===== config.mk =====
export PLATFORM = asap7
export DESIGN_NAME = ifid_pipe_reg
export DESIGN_NICKNAME = d
export VERILOG_FILES = /design/src/rtl/ifid_pipe_reg.sv
export SDC_FILE = /design/constraint.sdc
export NUM_CORES = 1
export LEC_CHECK = 0
export ABC_AREA = 1
export ABC_CLOCK_PERIOD_IN_PS = 705
export BUFFER_PORTS_ARGS = -buffer_cell BUFx3_ASAP7_75t_R
export CORE_ASPECT_RATIO = 2
export CORE_MARGIN = 1
export CORE_UTILIZATION = 55
export CORNER = TC
export DETAILED_ROUTE_END_ITERATION = 10
export HOLD_SLACK_MARGIN = 12.0
export PLACE_DENSITY_LB_ADDON = 0.08
export SYNTH_ARGS = -nofsm -noshare
export SYNTH_HDL_FRONTEND = slang
export SYNTH_SLANG_ARGS = --single-unit

===== constraint.sdc =====
# times in ps, capacitances in fF
create_clock -name clk -period 705 [get_ports clk]
set_clock_uncertainty 10 [all_clocks]
set_input_delay 211.5 -clock clk [delete_from_list [all_inputs] [get_ports clk]]
set_output_delay 211.5 -clock clk [all_outputs]
set_load 5 [all_outputs]

===== src/rtl/ifid_pipe_reg.sv =====
// Elastic IF/ID pipeline register: STAGES valid-tagged slots, ripple-ready handshake, flush, MIPS field decode.
// Optional performance counters (stall_cnt, flush_cnt) are compiled in with `define IFID_PERF_EN.
module ifid_pipe_reg #(
    parameter int                INST_W   = 32,
    parameter int                PC_W     = 32,
    parameter int                STAGES   = 2,
    parameter logic [INST_W-1:0] NOP_INST = '0
) (
    input  logic              clk,
    input  logic              rst,
    input  logic              in_valid,
    output logic              in_ready,
    input  logic [INST_W-1:0] in_inst,
    input  logic [PC_W-1:0]   in_npc,
    input  logic              flush,
    output logic              out_valid,
    input  logic              out_ready,
    output logic [INST_W-1:0] out_inst,
    output logic [PC_W-1:0]   out_npc,
    output logic [5:0]        out_op,
    output logic [4:0]        out_rs,
    output logic [4:0]        out_rt,
    output logic [4:0]        out_rd,
    output logic [4:0]        out_shamt,
    output logic [5:0]        out_funct,
    output logic [15:0]       out_imm16,
    output logic [25:0]       out_addr26
`ifdef IFID_PERF_EN
    ,
    output logic [15:0]       stall_cnt,
    output logic [15:0]       flush_cnt
`endif
);

    localparam int LAST = STAGES - 1;

    logic [STAGES-1:0] r_valid;
    logic [INST_W-1:0] r_inst [STAGES];
    logic [PC_W-1:0]   r_npc  [STAGES];

    logic [STAGES:0]   w_room;
    logic [STAGES-1:0] w_adv;
    logic [STAGES-1:0] w_mv;
    logic              w_accept;
    logic [INST_W-1:0] w_src_inst [STAGES];
    logic [PC_W-1:0]   w_src_npc  [STAGES];

    // Ready ripples from the output side: w_room[k] means slot k can take a new entry this cycle.
    always_comb begin
        w_room = '0;
        w_adv  = '0;
        w_room[STAGES] = out_ready;
        for (int k = STAGES - 1; k >= 0; k--) begin
            w_adv[k]  = r_valid[k] && w_room[k+1];
            w_room[k] = !r_valid[k] || w_adv[k];
        end
    end

    assign in_ready = !flush && w_room[0];
    assign w_accept = in_valid && in_ready;

    generate
        for (genvar gi = 0; gi < STAGES; gi++) begin : g_slot_src
            if (gi == 0) begin : g_first
                assign w_mv[gi]       = w_accept;
                assign w_src_inst[gi] = in_inst;
                assign w_src_npc[gi]  = in_npc;
            end else begin : g_chain
                assign w_mv[gi]       = w_adv[gi-1];
                assign w_src_inst[gi] = r_inst[gi-1];
                assign w_src_npc[gi]  = r_npc[gi-1];
            end
        end
    endgenerate

    // Data registers only change when a real entry moves in; bubbles just clear the valid bit.
    always_ff @(posedge clk or posedge rst) begin
        if (rst) begin
            r_valid <= '0;
            for (int k = 0; k < STAGES; k++) begin
                r_inst[k] <= NOP_INST;
                r_npc[k]  <= '0;
            end
        end else if (flush) begin
            r_valid <= '0;
            for (int k = 0; k < STAGES; k++) begin
                r_inst[k] <= NOP_INST;
                r_npc[k]  <= '0;
            end
        end else begin
            for (int k = 0; k < STAGES; k++) begin
                if (w_room[k]) begin
                    r_valid[k] <= w_mv[k];
                    if (w_mv[k]) begin
                        r_inst[k] <= w_src_inst[k];
                        r_npc[k]  <= w_src_npc[k];
                    end
                end
            end
        end
    end

    assign out_valid = r_valid[LAST];
    assign out_inst  = out_valid ? r_inst[LAST] : NOP_INST;
    assign out_npc   = out_valid ? r_npc[LAST]  : '0;

    assign out_op     = out_inst[31:26];
    assign out_rs     = out_inst[25:21];
    assign out_rt     = out_inst[20:16];
    assign out_rd     = out_inst[15:11];
    assign out_shamt  = out_inst[10:6];
    assign out_funct  = out_inst[5:0];
    assign out_imm16  = out_inst[15:0];
    assign out_addr26 = out_inst[25:0];

`ifdef IFID_PERF_EN
    logic [15:0] r_stall_cnt;
    logic [15:0] r_flush_cnt;

    always_ff @(posedge clk or posedge rst) begin
        if (rst) begin
            r_stall_cnt <= '0;
            r_flush_cnt <= '0;
        end else begin
            if (out_valid && !out_ready && (r_stall_cnt != 16'hFFFF)) begin
                r_stall_cnt <= r_stall_cnt + 16'd1;
            end
            if (flush && (r_flush_cnt != 16'hFFFF)) begin
                r_flush_cnt <= r_flush_cnt + 16'd1;
            end
        end
    end

    assign stall_cnt = r_stall_cnt;
    assign flush_cnt = r_flush_cnt;
`endif

endmodule


==> metrics.cfg, run 1 <==
[run_status]
status = finished, final reports clean

[synthesis]
yosysSeqAreaShare = 0.451
synth-seq-cells = 130
syn_area_um2 = 109
synthDistinctLibCells = 20
syn_area_per_cell_um2 = 0.137
yosysWarningCount = 1
synthCells = 795

[sta]
report.final.slew_viol_count = 0
timing.fmax_ghz = 1.85
hold_viol = 0
setup_tns_ps = 0
holdWs_ps = 45.3
rsz0062_at_grt = false
setup_viol = 0
worst_pin_slew_ps = 203
maxSlewHeadroom = 0.365
timing.final.crit_share = 0.767
min_period_ps = 541

[die]
io_pins = 209
coreArea_um2 = 196
start_util = 0.558
die_h_um = 21.9
die-width_um = 12.0
die-area_um2 = 262
rows = 73

[clock_network]
clock_sinks = 130
root_buffer = BUFx4
htree_levels = 4
postCtsSetupRepairBufs = 0
clk_pin_slew_ps = 14
cts_tree = built
clockBufferDepth = 2
cts_resized = 0
insertion_delay_ps = 84
cts_hold_repair.buffers = 0
cts_made_buffers = 17

[final_layout]
final-seq-area_um2 = 49.3
area_growth_syn_to_layout_pct = 20.8
nNetsFinal = 1093
fill_cells = 1105
multi_input_area_um2 = 44.8
diodes = 0
drive_gt1_frac = 0.311

[critical_path]
worstPathCellList = BUFx3 -> NOR2x1 -> BUFx3
cp.required_ps = 484
critPathMaxStageDelay_ps = 75
end_kind = output pin
crit_path_max_fanout = 40
cp_data_arrival_time_ps = 319
critical_path_class = flip-flop to output pin
cp.buffers_inverters = 2
path_common_cell = BUFx3
startpoint_type = flip-flop
cp_top_family = buffers and inverters
cpMaxStageDelayCell = BUFx3

[drt]
drc = 0
routed-wl-m4_um = 249
drt_pass1_iterations = 4
wl_mm = 2.24
drt-m2-wl_um = 763
drt_iter0_drc = 184
routed-wl-m3_mm = 1.15
wl_per_cell_um = 1.89
routed-via-count = 7421
viasPerCell = 6.27
antenna_left = 0

[power]
clkPwrFrac = 0.488
power_frac_comb = 0.164
p_int_uw = 330
powerDensity_nw_per_um2 = 3590
p_sw_frac = 0.304
switchingPower_uw = 144
seqPwrFrac = 0.348
power.leakage_nw = 103
irDropWorstVdd_mv = 1.47

[grt]
grt_use_total = 0.107
grt_pass1_vias = 6993
grt_max_degree = 67
gr-total-overflow = 0
grt_pass1_wl_mm = 3.56

[place]
gp_congestion = 0.540
dp_hpwl_mm = 1.44
port-buffer-count = 208

[job]
maxCapViolCount = 0

[worst_hold_path]
hp-class = flip-flop to flip-flop

[final timing paths]
kind	cells after the start	start	endpoint	slack, ps
hold / removal	1	r_inst[48]$_DFFE_PP0P_	r_inst[48]$_DFFE_PP0P_	45
hold reg to reg	1	r_inst[48]$_DFFE_PP0P_	r_inst[48]$_DFFE_PP0P_	45
setup reg to reg	6	r_valid[0]$_DFFE_PP0P_	r_inst[59]$_DFFE_PP0P_	278
min in group asynchronous	2	rst	r_inst[63]$_DFFE_PP0P_	140
max in group asynchronous	3	rst	r_inst[34]$_DFFE_PP0P_	408
setup / recovery	3	r_valid[1]$_DFFE_PP0P_	out_funct[0]	164
[power groups by stage]
stage	clock (mW)	sequential (mW)	combinational [mW]
final	0.231	0.165	0.0776
after global routing	0.241	0.165	0.0820
after CTS	0.234	0.165	0.0779
after detailed placement	0	0.168	0.0778
after global placement	0	0.168	0.0774
after floorplan	0	0.167	0.0683
[layer usage]
metal,track usage,vias up
M5,0.0322,2
M4,0.0465,96
M1,-,2777
M6,0,2
M3,0.219,500
M7,0,-
M2,0.230,4044
[area by class of cell]
| class | count | share of cell area |
|---|---|---|
| clock buffers | 31 | 0.0398 |
| flip-flops and latches | 130 | 0.374 |
| well taps | 146 | 0.0323 |
| multi-input cells | 456 | 0.340 |
| clock inverters | 1 | 0.000553 |
| inverters | 69 | 0.0233 |
| tie cells | 130 | 0.0431 |
| repair buffers | 220 | 0.148 |
[placed cells by master (no fill, tap or decap)]
cell type    instances
INVx4                1
INVx2                1
BUFx8                2
OA21x2               3
NAND2x1            128
INVx1               67
DFFASRHQNx1        130
AND2x2              64
OR4x1               64
INVx3                1
BUFx2                7
NOR2x2               1
OAI21x1            129
TIEHIx1            130
BUFx6f               2
NOR3x1               1
NOR2x1              65
BUFx3              216
BUFx4                2
AOI21x1              1
BUFx10              22
[per-stage QoR]
stage	cells	instance area (um2)	power, mW	utilization	worst slack, ps
after detailed placement	1151	127	0.246	0.646	169
after CTS	1183	132	0.476	0.674	162
final	1183	132	0.474	0.674	164
after global routing	1183	132	0.489	0.674	148
after global placement	1151	127	0.245	0.646	171
after floorplan	924	115	0.235	-	133
[Yosys cell counts]
cell type	count	area, um2
NOR2x1	65	5.69
AND2x2	64	5.60
INVx2	1	0.0583
OAI21x1	129	15.0
NOR2x2	1	0.146
BUFx3	17	1.49
BUFx6f	3	0.437
NAND2x1	128	11.2
INVx1	68	2.97
NOR3x1	1	0.160
BUFx2	108	7.87
DFFASRHQNx1	130	49.3
OA21x2	3	0.306
AOI21x1	1	0.117
OR4x1	64	6.53
BUFx12f	7	1.84
BUFx4f	1	0.117
BUFx5	2	0.233
BUFx4	1	0.102
TIEHIx1	1	0.0437
[flip-flops by register name (all words and copies together) (netlist names)]
name     flops
r_npc       64
r_valid      2
r_inst      64
[cell families (layout without fill, tap and decap cells)]
logic type | after synthesis | count (layout) | synth area share
buffers and inverters | 208 | 321 | 0.138
and+or+nand+nor | 323 | 323 | 0.268
AOI/OAI and AO/OA | 133 | 133 | 0.142
other | 1 | 130 | 0.000400
DFF | 130 | 130 | 0.451
Power figures use the tool's default switching activity.
==> run 2: changes to the inputs <==
- ABC_AREA: 1 -> 0
- ABC_CLOCK_PERIOD_IN_PS: 705 -> 440
- CORE_UTILIZATION: 55 -> 47
- clock period: 705 -> 440 ps (I/O delays scaled with it)
==> metrics.cfg, run 2 <==
[final_layout]
area_growth_syn_to_layout_pct = 31.8
largestRegisters = r_inst (64), r_npc (64), r_valid (2)
finalCoreUtilization = 0.633
fin_area_um2 = 111
final_cell_mix = BUFx3 (215), DFFASRHQNx1 (130), TIEHIx1 (130)
final_common_cell = BUFx3
diodes = 0
drive_gt1_frac = 0.331
nNetsFinal = 842

[die]
die_h_um = 21.0
die-area_um2 = 241
io_pins = 209
die-width_um = 11.5
start_util = 0.481
rows = 69
coreArea_um2 = 176

[synthesis]
synth-simple-area-share = 0.0703
syn_area_per_cell_um2 = 0.164
ys.flop_type = DFFASRHQNx1
syn_area_um2 = 84.6
synth_top_area_share = 0.582
synthCells = 516
synthMostInstantiatedCell = DFFASRHQNx1
synthDistinctLibCells = 14
yosysWarningCount = 1
yosysTopAreaCell = DFFASRHQNx1
synth-adder-area-share = 0
async_flop_share = 1.00
synth_comb_area_leader = compound AO/OA/AOI/OAI gates
synthTopCellsByArea = DFFASRHQNx1 (58%), OAI22x1 (11%), AO32x1 (8.8%), BUFx2 (8.8%), NOR2x1 (6.7%)
synth_compound_area_frac = 0.204
synth_common_cells = DFFASRHQNx1 (130), BUFx2 (102), INVx1 (69)
synth_xor_area_frac = 0
synth-seq-cells = 130
yosysSeqAreaShare = 0.582

[drt]
antenna_left = 0
viasPerCell = 6.30
drt_pass1_iterations = 3
routed-via-count = 5817
wl_mm = 1.92
drc = 0
wl_per_cell_um = 2.08
drt_iter0_drc = 163

[critical_path]
cp_top_family = flip-flops
critPathMaxStageDelay_ps = 76
cpMaxStageDelayCell = DFFASRHQNx1
end_kind = output pin
worstPathCellList = BUFx24 -> OR3x1 -> AND2x2 -> BUFx3
r2r_end = r_npc[32]$_DFFE_PP0P_
reg2regPathDepth = 6
r2r-start = r_valid[1]$_DFFE_PP0P_
startpoint_type = flip-flop
cp.required_ps = 298
cp-startpoint = r_valid[1]$_DFFE_PP0P_
regToRegSetupSlack_ps = 101
cp.buffers_inverters = 2
crit_path_max_fanout = 3
critical_path_class = flip-flop to output pin
cp_data_arrival_time_ps = 284

[worst_hold_path]
worstHoldEndpoint = r_inst[5]$_DFFE_PP0P_
hp-class = flip-flop to flip-flop
holdPathStages = 1
worstHoldStart = r_inst[37]$_DFFE_PP0P_

[power]
switchingPower_uw = 204
seqPwrFrac = 0.351
p_int_uw = 494
irDropWorstVdd_mv = 2.48
power_frac_comb = 0.124
clkPwrFrac = 0.525
powerDensity_nw_per_um2 = 6270
p_sw_frac = 0.293
power.leakage_nw = 84.7

[place]
dpl_cell_area_um2 = 105
pre_cts_slack_ps = 61.7
port-buffer-count = 208
gp_congestion = 0.536
dp_hpwl_mm = 1.28

[sta]
setup_slack_ps = 13.8
setup_viol = 0
report.final.slew_viol_count = 0
worst_pin_slew_ps = 157
min_period_ps = 426
hold_viol = 0
timing.final.crit_share = 0.969
timing.fmax_ghz = 2.35
maxSlewHeadroom = 0.511
rsz0062_at_grt = false
setup_tns_ps = 0

[clock_network]
clock_sinks = 130
root_buffer = BUFx4
clk_pin_slew_ps = 14
cts_tree = built
htree_levels = 4
cts_hold_repair.buffers = 0
cts_made_buffers = 17
clockBufferDepth = 2
insertion_delay_ps = 83

[grt]
grt_pass1_wl_mm = 2.99
grt_use_total = 0.0975
grt_pass1_vias = 5744
grt_max_degree = 66
gr-total-overflow = 0

[run_status]
status = finished, final reports clean

[job]
maxCapViolCount = 0

[run 2: cell types whose count changed after synthesis, moves of 2 or more]
cell,before,now
NAND2x1,128,0
OAI21x1,129,1
AO32x1,0,64
OAI22x1,0,64
OR4x1,64,0
AND2x2,64,1
BUFx3,17,7
BUFx12f,7,0
BUFx2,108,102
BUFx6f,3,7
BUFx5,2,0
OA21x2,3,1
OR3x1,0,2
[run 2: worst register-to-register path, delay by kind of cell (launching register included)]
kind / cells / stage delay (ps)
flops: 1 / 76
compound gates: 2 / 85
simple gates: 1 / 36
buf+inv: 3 / 111
[run 2: worst max path at each step]
stage                           to  slack [ps]  depth (start not counted)
after global placement    in_ready          62                          4
after floorplan           in_ready          60                          4
final                     in_ready          14                          4
after CTS                 in_ready           2                          4
after global routing      in_ready           4                          4
after detailed placement  in_ready          62                          4
[run 2: repair_timing]
item	4_1_cts	5_1_grt
pin swaps	0	1
gates cloned	1	1
resized for setup	3	0
setup endpoints to repair	1	1
setup buffers	1	5
[run 2: cell families (layout without fill, tap and decap cells)]
logic type,Yosys count,after routing
other,1,130
AOI/OAI and AO/OA,132,132
DFF,130,130
and+or+nand+nor,68,68
buffers and inverters,185,326
[run 2: layout make-up]
type	count	area, um2
Fill cell	955	64.6
Sequential cell	130	49.3
Multi-Input combinational cell	200	23.2
Timing Repair Buffer	225	20.9
Tie cell	130	5.69
Clock buffer	27	4.90
Tap cell	138	4.02
Inverter	69	3.05
Clock inverter	5	0.452
[run 2: power by group through the flow]
stage / clock network [mW] / logic, mW / registers [mW]
6_report: 0.367 / 0.0865 / 0.245
5_1_grt: 0.383 / 0.0915 / 0.246
4_1_cts: 0.371 / 0.0843 / 0.245
3_5_place_dp: 0 / 0.0821 / 0.250
3_3_place_gp: 0 / 0.0812 / 0.249
2_1_floorplan: 0 / 0.0626 / 0.249
[run 2: routing by layer]
| layer | up-vias | global-route usage | wire length, um | share of wire |
|---|---|---|---|---|
| M1 | 2083 | - | - | - |
| M2 | 3182 | 0.193 | 595 | 0.31 |
| M3 | 432 | 0.210 | 1020 | 0.53 |
| M4 | 116 | 0.0342 | 198 | 0.10 |
| M5 | 2 | 0.0397 | 106 | 0.055 |
| M6 | 2 | 0 | 0 | 0 |
| M7 | - | 0 | 0 | 0 |
[run 2: through the flow]
| step | cells | power [mW] | hold slack, ps |
|---|---|---|---|
| after floorplan | 645 | 0.311 | 45.7 |
| after global placement | 884 | 0.331 | 46.6 |
| after detailed placement | 884 | 0.332 | 46.6 |
| after CTS | 918 | 0.701 | 41.7 |
| after global routing | 924 | 0.720 | 43.1 |
| final | 924 | 0.699 | 41.8 |
==> run 3: changes to the inputs <==
- CORE_UTILIZATION: 47 -> 36
==> metrics.cfg, run 3 (synthesis results as in run 2) <==
[run_status]
status = finished, final reports clean

[clock_network]
clock_sinks = 130
cts_made_buffers = 17
root_buffer = BUFx8
clk_pin_slew_ps = 12
insertion_delay_ps = 78
clockBufferDepth = 2
cts_resized = 0
postCtsSetupRepairBufs = 0
htree_levels = 4
cts_tree = built
cts_hold_repair.buffers = 0

[final_layout]
fill_cells = 1149
drive_gt1_frac = 0.323
area_growth_syn_to_layout_pct = 32.7
nNetsFinal = 836
largestRegisters = r_inst (64), r_npc (64), r_valid (2)
final_cell_mix = BUFx3 (215), DFFASRHQNx1 (130), TIEHIx1 (130)
final_common_cell = BUFx3
diodes = 0

[power]
powerDensity_nw_per_um2 = 7100
irDropWorstVdd_mv = 5.73
power.leakage_nw = 84.2
finalPower_uw = 797

[drt]
wl_mm = 1.89
drt_iter0_drc = 133
drt_pass1_iterations = 3
wl_per_cell_um = 2.01
antenna_left = 0
drc = 0
viasPerCell = 6.00
routed-via-count = 5626

[grt]
grt_pass1_wl_mm = 2.95
grt_pass1_vias = 5416
gr-total-overflow = 0
grt_use_total = 0.0773
grt_max_degree = 88

[sta]
maxSlewHeadroom = 0.486
hold_viol = 0
timing.fmax_ghz = 2.36
min_period_ps = 423
setup_slack_ps = 16.8
setup_viol = 0
worst_pin_slew_ps = 164
rsz0062_at_grt = false
report.final.slew_viol_count = 0
setup_tns_ps = 0
timing.final.crit_share = 0.962

[critical_path]
cp_data_arrival_time_ps = 281
crit_path_max_fanout = 55
critical_path_class = flip-flop to output pin
startpoint_type = flip-flop
end_kind = output pin
regToRegSetupSlack_ps = 117
cp.required_ps = 298

[die]
start_util = 0.363
rows = 80
die-area_um2 = 304
die-width_um = 12.8
die_h_um = 23.7
io_pins = 209
coreArea_um2 = 233

[job]
maxCapViolCount = 0

[worst_hold_path]
hp-class = flip-flop to flip-flop

[place]
gp_congestion = 0.514
pre_cts_slack_ps = 58.9
dp_hpwl_mm = 1.20
port-buffer-count = 208

-- run 3: changes by cell type in the layout (fill, tap and decap cells not counted), sizes merged --
cell / previous run / this run
BUF: 252 / 245
INV: 74 / 72
-- run 3: cell type report --
class	instances	area, um2	share of cell area
inverters	69	3.06	0.0273
multi-input cells	200	23.2	0.207
tie cells	130	5.69	0.0507
clock buffers	26	6.66	0.0594
flip-flops and latches	130	49.3	0.439
clock inverters	3	0.219	0.00195
repair buffers	219	19.5	0.174
well taps	160	4.67	0.0416
-- run 3: power breakdown --
group	leakage [nW]	total (mW)	switching, mW	internal, mW
logic	54.4	0.0821	0.0532	0.0288
registers	19.3	0.245	0.0119	0.234
clock network	10.5	0.469	0.153	0.315
-- run 3: per-layer routing --
metal	track usage	vias to the layer above	routed length [um]
M7	0	-	0
M6	0	0	0
M5	0.0292	0	80
M4	0.0416	69	227
M3	0.146	340	886
M2	0.167	3149	691
M1	-	2068	-
-- run 3: worst paths after layout --
kind,startpoint,endpoint,depth (start not counted)
setup / recovery,r_valid[1]$_DFFE_PP0P_,out_addr26[3],3
hold / removal,r_inst[60]$_DFFE_PP0P_,r_inst[28]$_DFFE_PP0P_,1
setup reg to reg,r_valid[1]$_DFFE_PP0P_,r_npc[44]$_DFFE_PP0P_,5
hold reg to reg,r_inst[60]$_DFFE_PP0P_,r_inst[28]$_DFFE_PP0P_,1
max in group asynchronous,rst,r_npc[25]$_DFFE_PP0P_,3
min in group asynchronous,rst,r_npc[35]$_DFFE_PP0P_,2
-- run 3: worst max-delay path, stage by stage (launching register included) --
cell         delay [ps]
DFFASRHQNx1          60
BUFx8                47
NOR2x1               41
BUFx3                34
-- run 3: metrics by stage --
| step | hold WS, ps | std cells | cell area, um2 | utilization |
|---|---|---|---|---|
| after floorplan | 45.7 | 645 | 90.3 | - |
| after global placement | 46.6 | 908 | 105 | 0.452 |
| after detailed placement | 46.6 | 908 | 105 | 0.452 |
| after CTS | 40.0 | 937 | 112 | 0.481 |
| after global routing | 41.9 | 937 | 112 | 0.481 |
| final | 41.2 | 937 | 112 | 0.481 |
